**config.mk**
```make
export PLATFORM = ihp-sg13g2
export DESIGN_NAME = gate_tt_sequencer_flat
export DESIGN_NICKNAME = d
export VERILOG_FILES = /design/src/rtl/gate_tt_sequencer_if.sv /design/src/rtl/gate_tt_sequencer.sv /design/src/flat_wrapper.sv
export SDC_FILE = /design/constraint.sdc
export NUM_CORES = 1
export LEC_CHECK = 0
export BUFFER_PORTS_ARGS = -buffer_cell sg13g2_buf_4
export CAP_MARGIN = 20
export CORE_AREA = 18 18 81 84
export CTS_CLUSTER_DIAMETER = 100
export DETAILED_ROUTE_END_ITERATION = 10
export DIE_AREA = 0 0 99 102
export PLACE_DENSITY = 0.69
export SKIP_LAST_GASP = 1
export SYNTH_ARGS = -nofsm -noshare
export SYNTH_HDL_FRONTEND = slang
export SYNTH_SLANG_ARGS = --single-unit
```
**constraint.sdc**
```tcl
create_clock -name clk -period 2.15 [get_ports clk]
set_clock_uncertainty 0.2 [all_clocks]
set_input_delay 0.215 -clock clk [delete_from_list [all_inputs] [get_ports clk]]
set_output_delay 0.215 -clock clk [all_outputs]
set_load 0.005 [all_outputs]
```
**src/rtl/gate_tt_sequencer_if.sv**
```systemverilog
// ---------------------------------------------------------------------------
// gate_tt_sequencer_if
// Purpose : bundles the host-facing and gate-facing signals of the truth-table
//           sequencer into one interface.
// Signals :
//   start        host -> seq   run request (sampled only while idle)
//   expected     host -> seq   expected truth table, bit i for vector i
//   gate_in      seq  -> gate  vector applied to the gate under test
//   gate_out     gate -> seq   gate output
//   busy         seq  -> host  run in progress
//   done         seq  -> host  one-cycle completion pulse
//   truth_table  seq  -> host  captured gate outputs, bit i for vector i
//   pass         seq  -> host  truth_table matched expected
//   mismatch_idx seq  -> host  lowest failing vector index (0 on pass)
// Modports: master = host/gate side, slave = sequencer.
// ---------------------------------------------------------------------------
interface gate_tt_sequencer_if #(
    parameter int N_INPUTS = 2
);
    localparam int TT_W = 1 << N_INPUTS;

    logic                start;
    logic [TT_W-1:0]     expected;
    logic [N_INPUTS-1:0] gate_in;
    logic                gate_out;
    logic                busy;
    logic                done;
    logic [TT_W-1:0]     truth_table;
    logic                pass;
    logic [N_INPUTS-1:0] mismatch_idx;

    modport master (
        output start,
        output expected,
        output gate_out,
        input  gate_in,
        input  busy,
        input  done,
        input  truth_table,
        input  pass,
        input  mismatch_idx
    );

    modport slave (
        input  start,
        input  expected,
        input  gate_out,
        output gate_in,
        output busy,
        output done,
        output truth_table,
        output pass,
        output mismatch_idx
    );
endinterface

```
**src/rtl/gate_tt_sequencer.sv**
```systemverilog
// ---------------------------------------------------------------------------
// gate_tt_sequencer
// Purpose : exhaustively drives every input vector 0..2**N_INPUTS-1 onto a
//           combinational gate, samples the gate output after SETTLE_CYCLES
//           cycles per vector, builds the truth table and compares it with a
//           latched expected table.
// Ports   :
//   clk    in  single clock, rising edge
//   rst_n  in  asynchronous active-low reset
//   bus    gate_tt_sequencer_if.slave (start/expected/gate_out in;
//          gate_in/busy/done/truth_table/pass/mismatch_idx out)
// Parameters:
//   N_INPUTS      number of gate inputs (table is 2**N_INPUTS bits)
//   SETTLE_CYCLES cycles each vector is held before sampling (>= 1)
// Configuration macro:
//   GATE_TT_EARLY_ABORT_EN  when defined, the first failing vector ends the
//                           run immediately (done arrives early, unvisited
//                           table bits stay 0).
// All outputs are driven straight from registers.
// ---------------------------------------------------------------------------
module gate_tt_sequencer #(
    parameter int N_INPUTS      = 2,
    parameter int SETTLE_CYCLES = 2
) (
    input  logic                  clk,
    input  logic                  rst_n,
    gate_tt_sequencer_if.slave    bus
);
    localparam int TT_W  = 1 << N_INPUTS;
    localparam int CNT_W = $clog2(SETTLE_CYCLES + 1);

    localparam logic [CNT_W-1:0]    SETTLE_LAST = CNT_W'(SETTLE_CYCLES - 1);
    localparam logic [N_INPUTS-1:0] VEC_MAX     = {N_INPUTS{1'b1}};

    typedef enum logic [1:0] {
        ST_IDLE   = 2'd0,
        ST_SETTLE = 2'd1,
        ST_SAMPLE = 2'd2,
        ST_FINISH = 2'd3
    } state_t;

    // Index of the lowest set bit of v; 0 when v is all zeros.
    function automatic logic [N_INPUTS-1:0] lowest_set(input logic [TT_W-1:0] v);
        logic [N_INPUTS-1:0] idx;
        idx = {N_INPUTS{1'b0}};
        for (int i = TT_W - 1; i >= 0; i--) begin
            if (v[i]) begin
                idx = N_INPUTS'(i);
            end else begin
                idx = idx;
            end
        end
        return idx;
    endfunction

    state_t              r_state,   w_state_nxt;
    logic [N_INPUTS-1:0] r_gate_in, w_gate_in_nxt;
    logic [CNT_W-1:0]    r_cnt,     w_cnt_nxt;
    logic [TT_W-1:0]     r_truth,   w_truth_nxt;
    logic [TT_W-1:0]     r_exp,     w_exp_nxt;
    logic                r_pass,    w_pass_nxt;
    logic [N_INPUTS-1:0] r_mis,     w_mis_nxt;
    logic                r_busy,    w_busy_nxt;
    logic                r_done,    w_done_nxt;

    logic [TT_W-1:0]     w_tt_cap;   // table including the bit sampled this cycle
    logic [TT_W-1:0]     w_diff;     // captured vs latched expected
    logic                w_abort;    // current vector fails and early abort is built in

    // Next-state and next-output logic for the sequencer FSM.
    always_comb begin
        w_state_nxt   = r_state;
        w_gate_in_nxt = r_gate_in;
        w_cnt_nxt     = r_cnt;
        w_truth_nxt   = r_truth;
        w_exp_nxt     = r_exp;
        w_pass_nxt    = r_pass;
        w_mis_nxt     = r_mis;
        w_busy_nxt    = r_busy;
        w_done_nxt    = 1'b0;

        w_tt_cap            = r_truth;
        w_tt_cap[r_gate_in] = bus.gate_out;
        w_diff              = w_tt_cap ^ r_exp;
`ifdef GATE_TT_EARLY_ABORT_EN
        w_abort = (bus.gate_out != r_exp[r_gate_in]);
`else
        w_abort = 1'b0;
`endif

        case (r_state)
            ST_IDLE: begin
                if (bus.start) begin
                    w_exp_nxt     = bus.expected;
                    w_gate_in_nxt = {N_INPUTS{1'b0}};
                    w_cnt_nxt     = {CNT_W{1'b0}};
                    w_truth_nxt   = {TT_W{1'b0}};
                    w_busy_nxt    = 1'b1;
                    w_state_nxt   = ST_SETTLE;
                end else begin
                    w_state_nxt   = ST_IDLE;
                end
            end

            ST_SETTLE: begin
                w_cnt_nxt = r_cnt + CNT_W'(1);
                if (r_cnt == SETTLE_LAST) begin
                    w_state_nxt = ST_SAMPLE;
                end else begin
                    w_state_nxt = ST_SETTLE;
                end
            end

            ST_SAMPLE: begin
                w_truth_nxt = w_tt_cap;
                if (w_abort || (r_gate_in == VEC_MAX)) begin
                    // Earlier vectors all matched on an abort, so the lowest
                    // differing bit is the current vector in that case too.
                    w_state_nxt = ST_FINISH;
                    w_done_nxt  = 1'b1;
                    w_pass_nxt  = (w_diff == {TT_W{1'b0}});
                    w_mis_nxt   = lowest_set(w_diff);
                end else begin
                    w_gate_in_nxt = r_gate_in + N_INPUTS'(1);
                    w_cnt_nxt     = {CNT_W{1'b0}};
                    w_state_nxt   = ST_SETTLE;
                end
            end

            ST_FINISH: begin
                w_state_nxt   = ST_IDLE;
                w_busy_nxt    = 1'b0;
                w_gate_in_nxt = {N_INPUTS{1'b0}};
            end

            default: begin
                w_state_nxt   = ST_IDLE;
                w_busy_nxt    = 1'b0;
                w_gate_in_nxt = {N_INPUTS{1'b0}};
                w_cnt_nxt     = {CNT_W{1'b0}};
            end
        endcase
    end

    // State and output registers with asynchronous clear.
    always_ff @(posedge clk or negedge rst_n) begin
        if (!rst_n) begin
            r_state   <= ST_IDLE;
            r_gate_in <= {N_INPUTS{1'b0}};
            r_cnt     <= {CNT_W{1'b0}};
            r_truth   <= {TT_W{1'b0}};
            r_exp     <= {TT_W{1'b0}};
            r_pass    <= 1'b0;
            r_mis     <= {N_INPUTS{1'b0}};
            r_busy    <= 1'b0;
            r_done    <= 1'b0;
        end else begin
            r_state   <= w_state_nxt;
            r_gate_in <= w_gate_in_nxt;
            r_cnt     <= w_cnt_nxt;
            r_truth   <= w_truth_nxt;
            r_exp     <= w_exp_nxt;
            r_pass    <= w_pass_nxt;
            r_mis     <= w_mis_nxt;
            r_busy    <= w_busy_nxt;
            r_done    <= w_done_nxt;
        end
    end

    assign bus.gate_in      = r_gate_in;
    assign bus.busy         = r_busy;
    assign bus.done         = r_done;
    assign bus.truth_table  = r_truth;
    assign bus.pass         = r_pass;
    assign bus.mismatch_idx = r_mis;

endmodule

```
**src/flat_wrapper.sv**
```systemverilog
// flat-port wrapper written by rule: the top's interface ports become plain ports
module gate_tt_sequencer_flat 
#(
    parameter int N_INPUTS      = 2,
    parameter int SETTLE_CYCLES = 2
)
  (clk, rst_n, bus_start, bus_expected, bus_gate_out, bus_gate_in, bus_busy, bus_done, bus_truth_table, bus_pass, bus_mismatch_idx);
  gate_tt_sequencer_if #(.N_INPUTS(N_INPUTS)) bus_i ();
  input  logic clk;
  input  logic rst_n;
  input wire logic [$bits(bus_i.start)-1:0] bus_start;
  input wire logic [$bits(bus_i.expected)-1:0] bus_expected;
  input wire logic [$bits(bus_i.gate_out)-1:0] bus_gate_out;
  output wire logic [$bits(bus_i.gate_in)-1:0] bus_gate_in;
  output wire logic [$bits(bus_i.busy)-1:0] bus_busy;
  output wire logic [$bits(bus_i.done)-1:0] bus_done;
  output wire logic [$bits(bus_i.truth_table)-1:0] bus_truth_table;
  output wire logic [$bits(bus_i.pass)-1:0] bus_pass;
  output wire logic [$bits(bus_i.mismatch_idx)-1:0] bus_mismatch_idx;
  assign bus_i.start = bus_start;
  assign bus_i.expected = bus_expected;
  assign bus_i.gate_out = bus_gate_out;
  assign bus_gate_in = bus_i.gate_in;
  assign bus_busy = bus_i.busy;
  assign bus_done = bus_i.done;
  assign bus_truth_table = bus_i.truth_table;
  assign bus_pass = bus_i.pass;
  assign bus_mismatch_idx = bus_i.mismatch_idx;
  gate_tt_sequencer #(.N_INPUTS(N_INPUTS), .SETTLE_CYCLES(SETTLE_CYCLES)) u_core (.clk(clk), .rst_n(rst_n), .bus(bus_i));
endmodule
```
==> results of run 1 <==
[repair_timing]
item	4_1_cts	5_1_grt
hold endpoints to repair	3	3
setup buffers	0	0
hold buffers	1	3
[power groups by stage]
| stage | combinational, mW | sequential, mW | clock, mW |
|---|---|---|---|
| finish | 0.359 | 0.694 | 0.123 |
| floorplan | 0.259 | 0.678 | 0 |
| detailed placement | 0.354 | 0.701 | 0 |
| global placement | 0.343 | 0.698 | 0 |
| CTS | 0.357 | 0.694 | 0.126 |
| global route | 0.394 | 0.706 | 0.138 |
[state kept, by name, summed over array words and instances, names as in the netlist]
name / flops
u_core.bus.busy: 1
u_core.bus.done: 1
u_core.bus.gate_in: 2
u_core.bus.mismatch_idx: 2
u_core.bus.pass: 1
u_core.bus.truth_table: 4
u_core.r_cnt: 2
u_core.r_exp: 4
u_core.r_state: 2
[final timing paths]
| check | end | slack (ps) | cells past startpoint |
|---|---|---|---|
| max in group asynchronous | u_core.r_exp[0]$_DFFE_PN0P_ | 1080 | 3 |
| hold reg to reg | u_core.bus.mismatch_idx[0]$_DFFE_PN0P_ | 100 | 2 |
| setup reg to reg | u_core.bus.mismatch_idx[1]$_DFFE_PN0P_ | 830 | 5 |
| min in group asynchronous | u_core.bus.gate_in[1]$_DFFE_PN0P_ | 370 | 2 |
| setup / recovery | u_core.bus.mismatch_idx[1]$_DFFE_PN0P_ | 830 | 5 |
| hold / removal | u_core.r_exp[3]$_DFFE_PN0P_ | 20 | 2 |
[cells by family (layout without fill, tap and decap cells)]
logic type      Yosys count  after routing  share of synthesized area
compound gates           22             22                      0.122
xor+xnor                  7              7                     0.0580
buf+inv                   8             38                     0.0290
flops                    19             19                      0.531
mux                      11             11                      0.114
simple gates             28             28                      0.146
[routing by layer]
layer	vias up	track usage	part of all wire
Metal1	402	-	-
Metal2	333	0.117	0.53
Metal3	24	0.0658	0.43
Metal4	0	0	0.032
Metal5	-	0	0
[cell usage after synthesis (2+ instances only)]
cell      number
a21oi_1        4
a22oi_1        5
dfrbpq_1      19
inv_1          5
inv_2          2
mux2_1        11
nand2_1       11
nand2b_1       2
nand2b_2       2
nand3_1        4
nor2_1         2
nor2b_1        2
o21ai_1       12
or2_1          2
xnor2_1        2
xor2_1         5
[cell type report]
cell class / count / area [um2] / share of cell area
Clock inverter: 1 / 5.44 / 0.00254
Timing Repair Buffer: 25 / 348 / 0.163
Inverter: 7 / 41.7 / 0.0195
Sequential cell: 19 / 931 / 0.434
Clock buffer: 5 / 45.4 / 0.0212
Multi-Input combinational cell: 68 / 771 / 0.360
[cell usage in the layout, fill, tap and decap left out]
master	netlist	routed
mux2_1	11	11
nand2b_1	2	2
xor2_1	5	5
nand3_1	4	4
nand2b_2	2	2
a21oi_1	4	4
nand2_2	1	1
nand2_1	11	11
a221oi_1	1	1
nor2_1	2	2
dlygate4sd3_1	0	4
dfrbpq_1	19	19
inv_1	5	6
xnor2_1	2	2
nor4_2	1	1
or2_1	2	2
buf_4	0	18
inv_2	2	2
a22oi_1	5	5
buf_1	0	3
nor2b_1	2	2
buf_2	1	5
o21ai_1	12	12
nor3_1	1	1
==> flow_metrics.py, run 1 <==
metrics = {
    "status": {
        "status": "completed",
    },
    "cts": {
        "htreeDepth": 2,
        "clkSlewWorstSetupHoldPaths_ps": 60,
        "cts.sinks": 19,
        "cts_tree": "built",
        "clockBufferDepth": 2,
        "cts_root_buffer": "buf_2",
        "post_cts_resized": 0,
        "numCtsBuffers": 5,
        "clkLatencyLatePin_ps": 190,
    },
    "power": {
        "p_sw_frac": 0.274,
        "power_frac_clock": 0.105,
        "p_total_mw": 1.18,
        "leakage_nw": 132,
        "seq_power_share": 0.590,
        "switching_power_uw": 323,
        "vdd_drop_max_uv": 7690,
        "power_density_nw_per_um2": 549,
        "power.internal_uw": 853,
        "comb_power_share": 0.305,
    },
    "cells_and_area": {
        "antenna_cells": 0,
        "final_area_um2": 2140,
        "drive_gt1_frac": 0.232,
        "stdcell_count": 125,
        "area_growth_pct": 22.3,
        "fillers": 215,
        "nets": 134,
        "fin_util": 0.534,
    },
    "global_routing": {
        "grt_antenna_before_repair": 0,
        "grt_max_degree": 9,
        "grt_overflow": 0,
        "grt_pass1_wl_um": 4770,
        "grt_pass1_vias": 777,
        "grt_usage": 0.0443,
    },
    "min_path": {
        "hold_start": "bus_expected[3]",
        "min-delay-path-class": "input port to flop",
    },
    "critical_path": {
        "start_kind": "flop",
        "cpMostUsedCell": "mux2_1",
        "endpoint_kind": "flop",
        "startpoint": "u_core.bus.gate_in[1]$_DFFE_PN0P_",
        "cp_slowest_cell": "dfrbpq_1",
        "crit_buf_inv": 0,
        "critical_path_class": "flop to flop",
        "cp_max_fo": 6,
        "cp.required_ps": 2030,
        "crit_path_max_incr_delay_ps": 260,
        "crit_family": "multiplexers",
        "arrival_ps": 1200,
        "worstPathCellList": "nand2b_2 > mux2_1 > or2_1 > a221oi_1 > mux2_1",
        "r2r-start": "u_core.bus.gate_in[1]$_DFFE_PN0P_",
    },
    "placement": {
        "routabilityCongestion": 0.480,
        "port-buffer-count": 18,
        "post-place-ws_ps": 863,
        "dp.cells": 115,
        "place_area_um2": 2030,
        "hpwl_um": 2330,
    },
    "sta": {
        "grt_setup_unrepaired": "false",
        "worst_hold_slack_ps": 19.2,
        "maxSlewViolCount": 0,
        "tightest_slew_ps": 269,
        "fin_crit_ps": 1320,
        "post-route-period-util": 0.613,
        "finalHoldViolCount": 0,
        "fin_setup_tns_ps": 0,
        "clock.fmax_ghz": 0.759,
        "finalSetupViolations": 0,
        "setup_ws_ps": 833,
        "drv_fanout": 0,
        "slew_headroom": 0.893,
    },
    "floorplan": {
        "coreArea_um2": 4010,
        "die_h_um": 102,
        "num_rows": 17,
        "fp.dieW_um": 99,
        "initial_core_util": 0.437,
        "ios": 19,
        "well_tap_count": 0,
        "dieArea_um2": 10100,
    },
    "synthesis": {
        "synthFlopType": "dfrbpq_1",
        "postSynthCellCount": 95,
        "yosysUniqueCellTypes": 21,
        "synth_warnings": 1,
        "seq_area_frac_synth": 0.531,
        "syn_avg_cell_area_um2": 18.4,
        "yosys.area.top_type_share": 0.531,
        "ys_ff_latch": 19,
        "synth_area_leaders": "dfrbpq_1 (53%), mux2_1 (11%), o21ai_1 (6.2%)",
        "yosys.area.top_type": "dfrbpq_1",
        "synth_nets": 103,
        "synth_area_um2": 1750,
    },
    "routing": {
        "drtIter0Drc": 69,
        "ant_nets": 0,
        "route.detailed.drc": 0,
        "dr_total_vias": 759,
        "wl_metal3_um": 1290,
        "viasPerCell": 6.07,
        "routed_wl_um": 2970,
        "wl_metal4_um": 96,
        "drt_pre_antenna_iters": 4,
        "wl_metal2_um": 1580,
        "wl_per_cell_um": 23.8,
    },
    "flow_run": {
        "cap_violations": 0,
    },
}
(Power assumes the default switching activity.)
==> run 2: changes to the inputs <==
Settings changed: PLACE_DENSITY 0.69 to 0.71.
Clock period 2.15 ns to 1.1 ns, I/O delays scaled along.
==> run 2 against run 1 <==
Compared with the run above:
- the flow now finishes with violations (setup timing)
- highest routed layer unchanged
- critical path type unchanged
- critical path depth is 1 higher
- die area unchanged
- non-clock buffer count is 19 higher
==> flow_metrics.py, run 2 (same netlist as run 1, synthesis figures left out) <==
metrics = {
    "routing": {
        "routed_wl_um": 3140,
        "ant_nets": 0,
        "viasPerCell": 5.77,
        "drt_pre_antenna_iters": 4,
        "dr_total_vias": 837,
        "route.detailed.drc": 0,
        "wl_metal3_um": 1360,
        "wl_per_cell_um": 21.7,
        "drtIter0Drc": 38,
        "wl_metal4_um": 42,
        "wl_metal2_um": 1740,
    },
    "power": {
        "power_density_nw_per_um2": 1040,
        "p_total_mw": 2.41,
        "leakage_nw": 121,
        "vdd_drop_max_uv": 8860,
    },
    "min_path": {
        "min-delay-path-class": "input port to flop",
    },
    "cts": {
        "clkLatencyLatePin_ps": 200,
        "cts_tree": "built",
        "clockBufferDepth": 2,
        "numCtsBuffers": 5,
        "cts.sinks": 19,
        "cts_root_buffer": "buf_2",
        "clkSlewWorstSetupHoldPaths_ps": 60,
        "htreeDepth": 2,
    },
    "sta": {
        "maxSlewViolCount": 0,
        "finalHoldViolCount": 0,
        "grt_setup_unrepaired": "true",
        "slew_headroom": 0.911,
        "tightest_slew_ps": 223,
        "fin_crit_ps": 1220,
        "fin_setup_tns_ps": -307,
        "clock.fmax_ghz": 0.818,
        "post-route-period-util": 1.11,
        "setup_ws_ps": -123,
        "finalSetupViolations": 3,
        "drv_fanout": 0,
    },
    "floorplan": {
        "ios": 19,
        "well_tap_count": 0,
        "num_rows": 17,
        "fp.dieW_um": 99,
        "die_h_um": 102,
        "dieArea_um2": 10100,
        "coreArea_um2": 4010,
        "initial_core_util": 0.437,
    },
    "flow_run": {
        "cap_violations": 0,
    },
    "global_routing": {
        "grt_antenna_before_repair": 0,
        "grt_max_degree": 9,
        "grt_pass1_vias": 883,
        "grt_usage": 0.0475,
        "grt_overflow": 0,
        "grt_pass1_wl_um": 5110,
    },
    "cells_and_area": {
        "final_cell_mix": "buf_1 (18), buf_4 (18), dfrbpq_1 (17), o21ai_1 (12)",
        "antenna_cells": 0,
        "final_area_um2": 2320,
        "nets": 153,
        "area_growth_pct": 32.5,
        "drive_gt1_frac": 0.248,
    },
    "placement": {
        "port-buffer-count": 18,
        "routabilityCongestion": 0.478,
        "place_area_um2": 2140,
        "hpwl_um": 2390,
    },
    "critical_path": {
        "cp_max_fo": 5,
        "cpMostUsedCell": "mux2_1",
        "endpoint_kind": "flop",
        "cp.required_ps": 980,
        "worstPathCellList": "buf_1 > nand2b_2 > mux2_1 > xnor2_1 > a221oi_1 > mux2_1",
        "cp_slowest_cell": "dfrbpq_2",
        "crit_path_max_incr_delay_ps": 220,
        "critical_path_class": "flop to flop",
        "start_kind": "flop",
        "arrival_ps": 1110,
    },
    "status": {
        "status": "complete, but fails checks",
        "violations": "setup timing",
    },
}
run 2: cell types whose count changed in the layout (fill, tap and decap cells not counted), sizes merged:
cell	before	now
buf	26	44
dlygate4sd3	4	6
run 2: layer usage:
metal	GRT usage	vias to the layer above	part of all wire
Metal1	-	441	-
Metal5	0	-	0
Metal4	0	0	0.013
Metal2	0.117	384	0.55
Metal3	0.0769	12	0.43
run 2: layout make-up:
cell class,count,area [um2]
fillers,212,1690
flip-flops and latches,19,934
multi-input cells,68,777
repair buffers,44,510
clock buffers,6,52.6
inverters,7,43.5
clock inverters,1,5.44
run 2: report_power, final:
part           switching, mW  total (mW)  internal (mW)
registers              0.129        1.34           1.21
clock network          0.155       0.258          0.103
logic                  0.385       0.818          0.433
total                  0.668        2.41           1.75
run 2: critical path: cells and delay by family (launching register included):
kind                      cells  cell delay [ps]
AOI/OAI and AO/OA             1              160
xor gates and xnor gates      1              120
and+or+nand+nor               1               40
buffers and inverters         1               80
DFF                           1              220
muxes                         2              300
run 2: what timing repair did:
item | CTS | global route
hold endpoints to repair | 11 | 0
pin swaps | 2 | 1
setup buffers | 2 | 0
hold buffers | 6 | 0
resized for setup | 1 | 2
endpoints found under the setup margin | 3 | 7
run 2: metrics by stage:
stage	hold WS [ps]	setup slack (ps)	utilization	cells
floorplan	7.01	-55.5	-	95
global placement	79.1	-48.2	0.534	130
detailed placement	85.6	-120	0.534	130
CTS	51.9	-123	0.578	145
global route	68.0	-180	0.579	145
finish	63.2	-123	0.579	145
run 2: worst paths after layout:
path                                                     endpoint  cells after the start  slack, ps                                    from
max in group asynchronous             u_core.r_exp[0]$_DFFE_PN0P_                      3        150                                   rst_n
setup / recovery           u_core.bus.mismatch_idx[1]$_DFFE_PN0P_                      6       -120       u_core.bus.gate_in[1]$_DFFE_PN0P_
setup reg to reg           u_core.bus.mismatch_idx[1]$_DFFE_PN0P_                      6       -120       u_core.bus.gate_in[1]$_DFFE_PN0P_
hold reg to reg            u_core.bus.mismatch_idx[0]$_DFFE_PN0P_                      2         90  u_core.bus.mismatch_idx[0]$_DFFE_PN0P_
min in group asynchronous       u_core.bus.gate_in[1]$_DFFE_PN0P_                      2        260                                   rst_n
hold / removal              u_core.bus.truth_table[2]$_DFFE_PN0P_                      5         60                            bus_gate_out
==> run 3: changes to the inputs <==
--- a/config.mk
+++ b/config.mk
@@ -9,7 +9,6 @@
 export CAP_MARGIN = 20
-export CORE_AREA = 18 18 81 84
+export CORE_UTILIZATION = 38
 export CTS_CLUSTER_DIAMETER = 100
 export DETAILED_ROUTE_END_ITERATION = 10
-export DIE_AREA = 0 0 99 102
-export PLACE_DENSITY = 0.71
+export PLACE_DENSITY = 0.62
 export SKIP_LAST_GASP = 1
@@ -18 +17,2 @@
 export SYNTH_SLANG_ARGS = --single-unit
+export TNS_END_PERCENT = 100
==> constraint.sdc (replaced) <==
create_clock -name clk -period 1.1 [get_ports clk]
set_clock_uncertainty 0.2 [all_clocks]
set_input_delay 0.22 -clock clk [delete_from_list [all_inputs] [get_ports clk]]
set_output_delay 0.22 -clock clk [all_outputs]
set_load 0.005 [all_outputs]
==> run 3 against run 2 <==
Compared with the run above:
- non-clock buffer count unchanged
- power up 0.42%
- die area up 4.9%
- clock power about the same
- highest routed layer unchanged
- the flow still finishes with violations (setup timing)
- fmax up 1.4%
- flip-flop and latch count unchanged
==> flow_metrics.py, run 3 (same netlist as run 1, synthesis figures left out) <==
metrics = {
    "floorplan": {
        "coreArea_um2": 4320,
        "die_h_um": 103,
        "fp.dieW_um": 103,
        "dieArea_um2": 10600,
        "initial_core_util": 0.406,
        "ios": 19,
        "well_tap_count": 0,
        "num_rows": 17,
    },
    "sta": {
        "setup_ws_ps": -107,
        "post-route-period-util": 1.10,
        "tightest_slew_ps": 150,
        "clock.fmax_ghz": 0.829,
        "finalHoldViolCount": 0,
        "finalSetupViolations": 3,
        "drv_fanout": 0,
        "slew_headroom": 0.940,
        "fin_crit_ps": 1210,
        "maxSlewViolCount": 0,
        "grt_setup_unrepaired": "true",
    },
    "global_routing": {
        "grt_pass1_vias": 844,
        "grt_antenna_before_repair": 0,
        "grt_overflow": 0,
        "grt_pass1_wl_um": 5330,
        "grt_max_degree": 9,
        "grt_usage": 0.0479,
    },
    "routing": {
        "wl_per_cell_um": 22.2,
        "ant_nets": 0,
        "drt_pre_antenna_iters": 4,
        "dr_total_vias": 805,
        "wl_metal3_um": 1400,
        "routed_wl_um": 3220,
        "viasPerCell": 5.55,
        "wl_metal2_um": 1760,
        "wl_metal4_um": 56,
        "route.detailed.drc": 0,
        "drtIter0Drc": 32,
    },
    "cells_and_area": {
        "fillers": 252,
        "final_common_cell": "buf_4",
        "regArea_um2": 936,
        "fin_util": 0.539,
        "drive_gt1_frac": 0.283,
        "nets": 153,
        "antenna_cells": 0,
        "area_growth_pct": 32.7,
        "final_cell_mix": "buf_4 (18), buf_1 (16), dfrbpq_1 (16), o21ai_1 (12)",
        "multiInputGateArea_um2": 778,
    },
    "critical_path": {
        "cp.required_ps": 990,
        "cp_max_fo": 5,
        "arrival_ps": 1090,
        "endpoint_kind": "flop",
        "start_kind": "flop",
        "reg2reg_slack_ps": -110,
        "critical_path_class": "flop to flop",
    },
    "status": {
        "status": "complete, but fails checks",
        "violations": "setup timing",
    },
    "placement": {
        "routabilityCongestion": 0.472,
        "port-buffer-count": 18,
        "post-place-ws_ps": -76.4,
        "hpwl_um": 2540,
    },
    "min_path": {
        "min-delay-path-class": "input port to flop",
    },
    "cts": {
        "numCtsBuffers": 5,
        "clkSlewWorstSetupHoldPaths_ps": 60,
        "clkLatencyLatePin_ps": 200,
        "htreeDepth": 2,
        "clockBufferDepth": 2,
        "cts_root_buffer": "buf_2",
        "cts_tree": "built",
        "cts.sinks": 19,
    },
    "flow_run": {
        "cap_violations": 0,
    },
    "power": {
        "vdd_drop_max_uv": 5620,
        "leakage_nw": 137,
        "power_density_nw_per_um2": 1040,
    },
}
==> run 3: layer usage <==
layer	GRT usage	share of wire	up-vias
Metal1	-	-	445
Metal2	0.120	0.55	351
Metal3	0.0771	0.43	9
Metal4	0	0.017	0
Metal5	0	0	-
==> run 3: repair_timing <==
action	CTS	global route
setup buffers	0	1
gates resized for setup	1	6
pin swaps	1	4
endpoints found under the hold margin	2	6
hold buffers	2	3
setup endpoints to repair	5	13
==> run 3: critical path, cell delays in order, from the launching register on <==
cell	delay, ps
dfrbpq_2	220
nand2b_2	100
mux2_1	180
xnor2_1	110
a221oi_1	160
mux2_1	120
==> run 3: cell type report <==
class / instances / area share
Clock inverter: 1 / 0.00234
Inverter: 7 / 0.0203
Multi-Input combinational cell: 68 / 0.335
Timing Repair Buffer: 44 / 0.218
Sequential cell: 19 / 0.402
Clock buffer: 6 / 0.0226
==> run 3: report_power, final <==
part | internal, mW | switching [mW]
Sequential | 1.21 | 0.133
Combinational | 0.442 | 0.379
Clock | 0.103 | 0.154
Total | 1.76 | 0.667
==> run 3: path summary, 6_finish.rpt <==
path | from | to | depth (start not counted)
min reg2reg | u_core.bus.mismatch_idx[0]$_DFFE_PN0P_ | u_core.bus.mismatch_idx[0]$_DFFE_PN0P_ | 2
min in group asynchronous | rst_n | u_core.bus.truth_table[0]$_DFFE_PN0P_ | 2
max reg2reg | u_core.bus.gate_in[0]$_DFFE_PN0P_ | u_core.bus.mismatch_idx[1]$_DFFE_PN0P_ | 5
max in group asynchronous | rst_n | u_core.r_cnt[1]$_DFFE_PN0P_ | 3
min | bus_start | u_core.bus.busy$_DFFE_PN0P_ | 3
max | u_core.bus.gate_in[0]$_DFFE_PN0P_ | u_core.bus.mismatch_idx[1]$_DFFE_PN0P_ | 5
==> run 3: through the flow <==
step	power, mW	setup TNS [ps]	std cells	instance area (um2)	hold WS, ps
after floorplan	1.84	-122	95	1760	69.9
after global placement	2.12	-202	132	2160	81.0
after detailed placement	2.14	-183	132	2160	81.5
after CTS	2.40	-262	141	2250	0.0542
after global routing	2.57	-478	145	2330	38.5
final	2.42	-239	145	2330	61.4
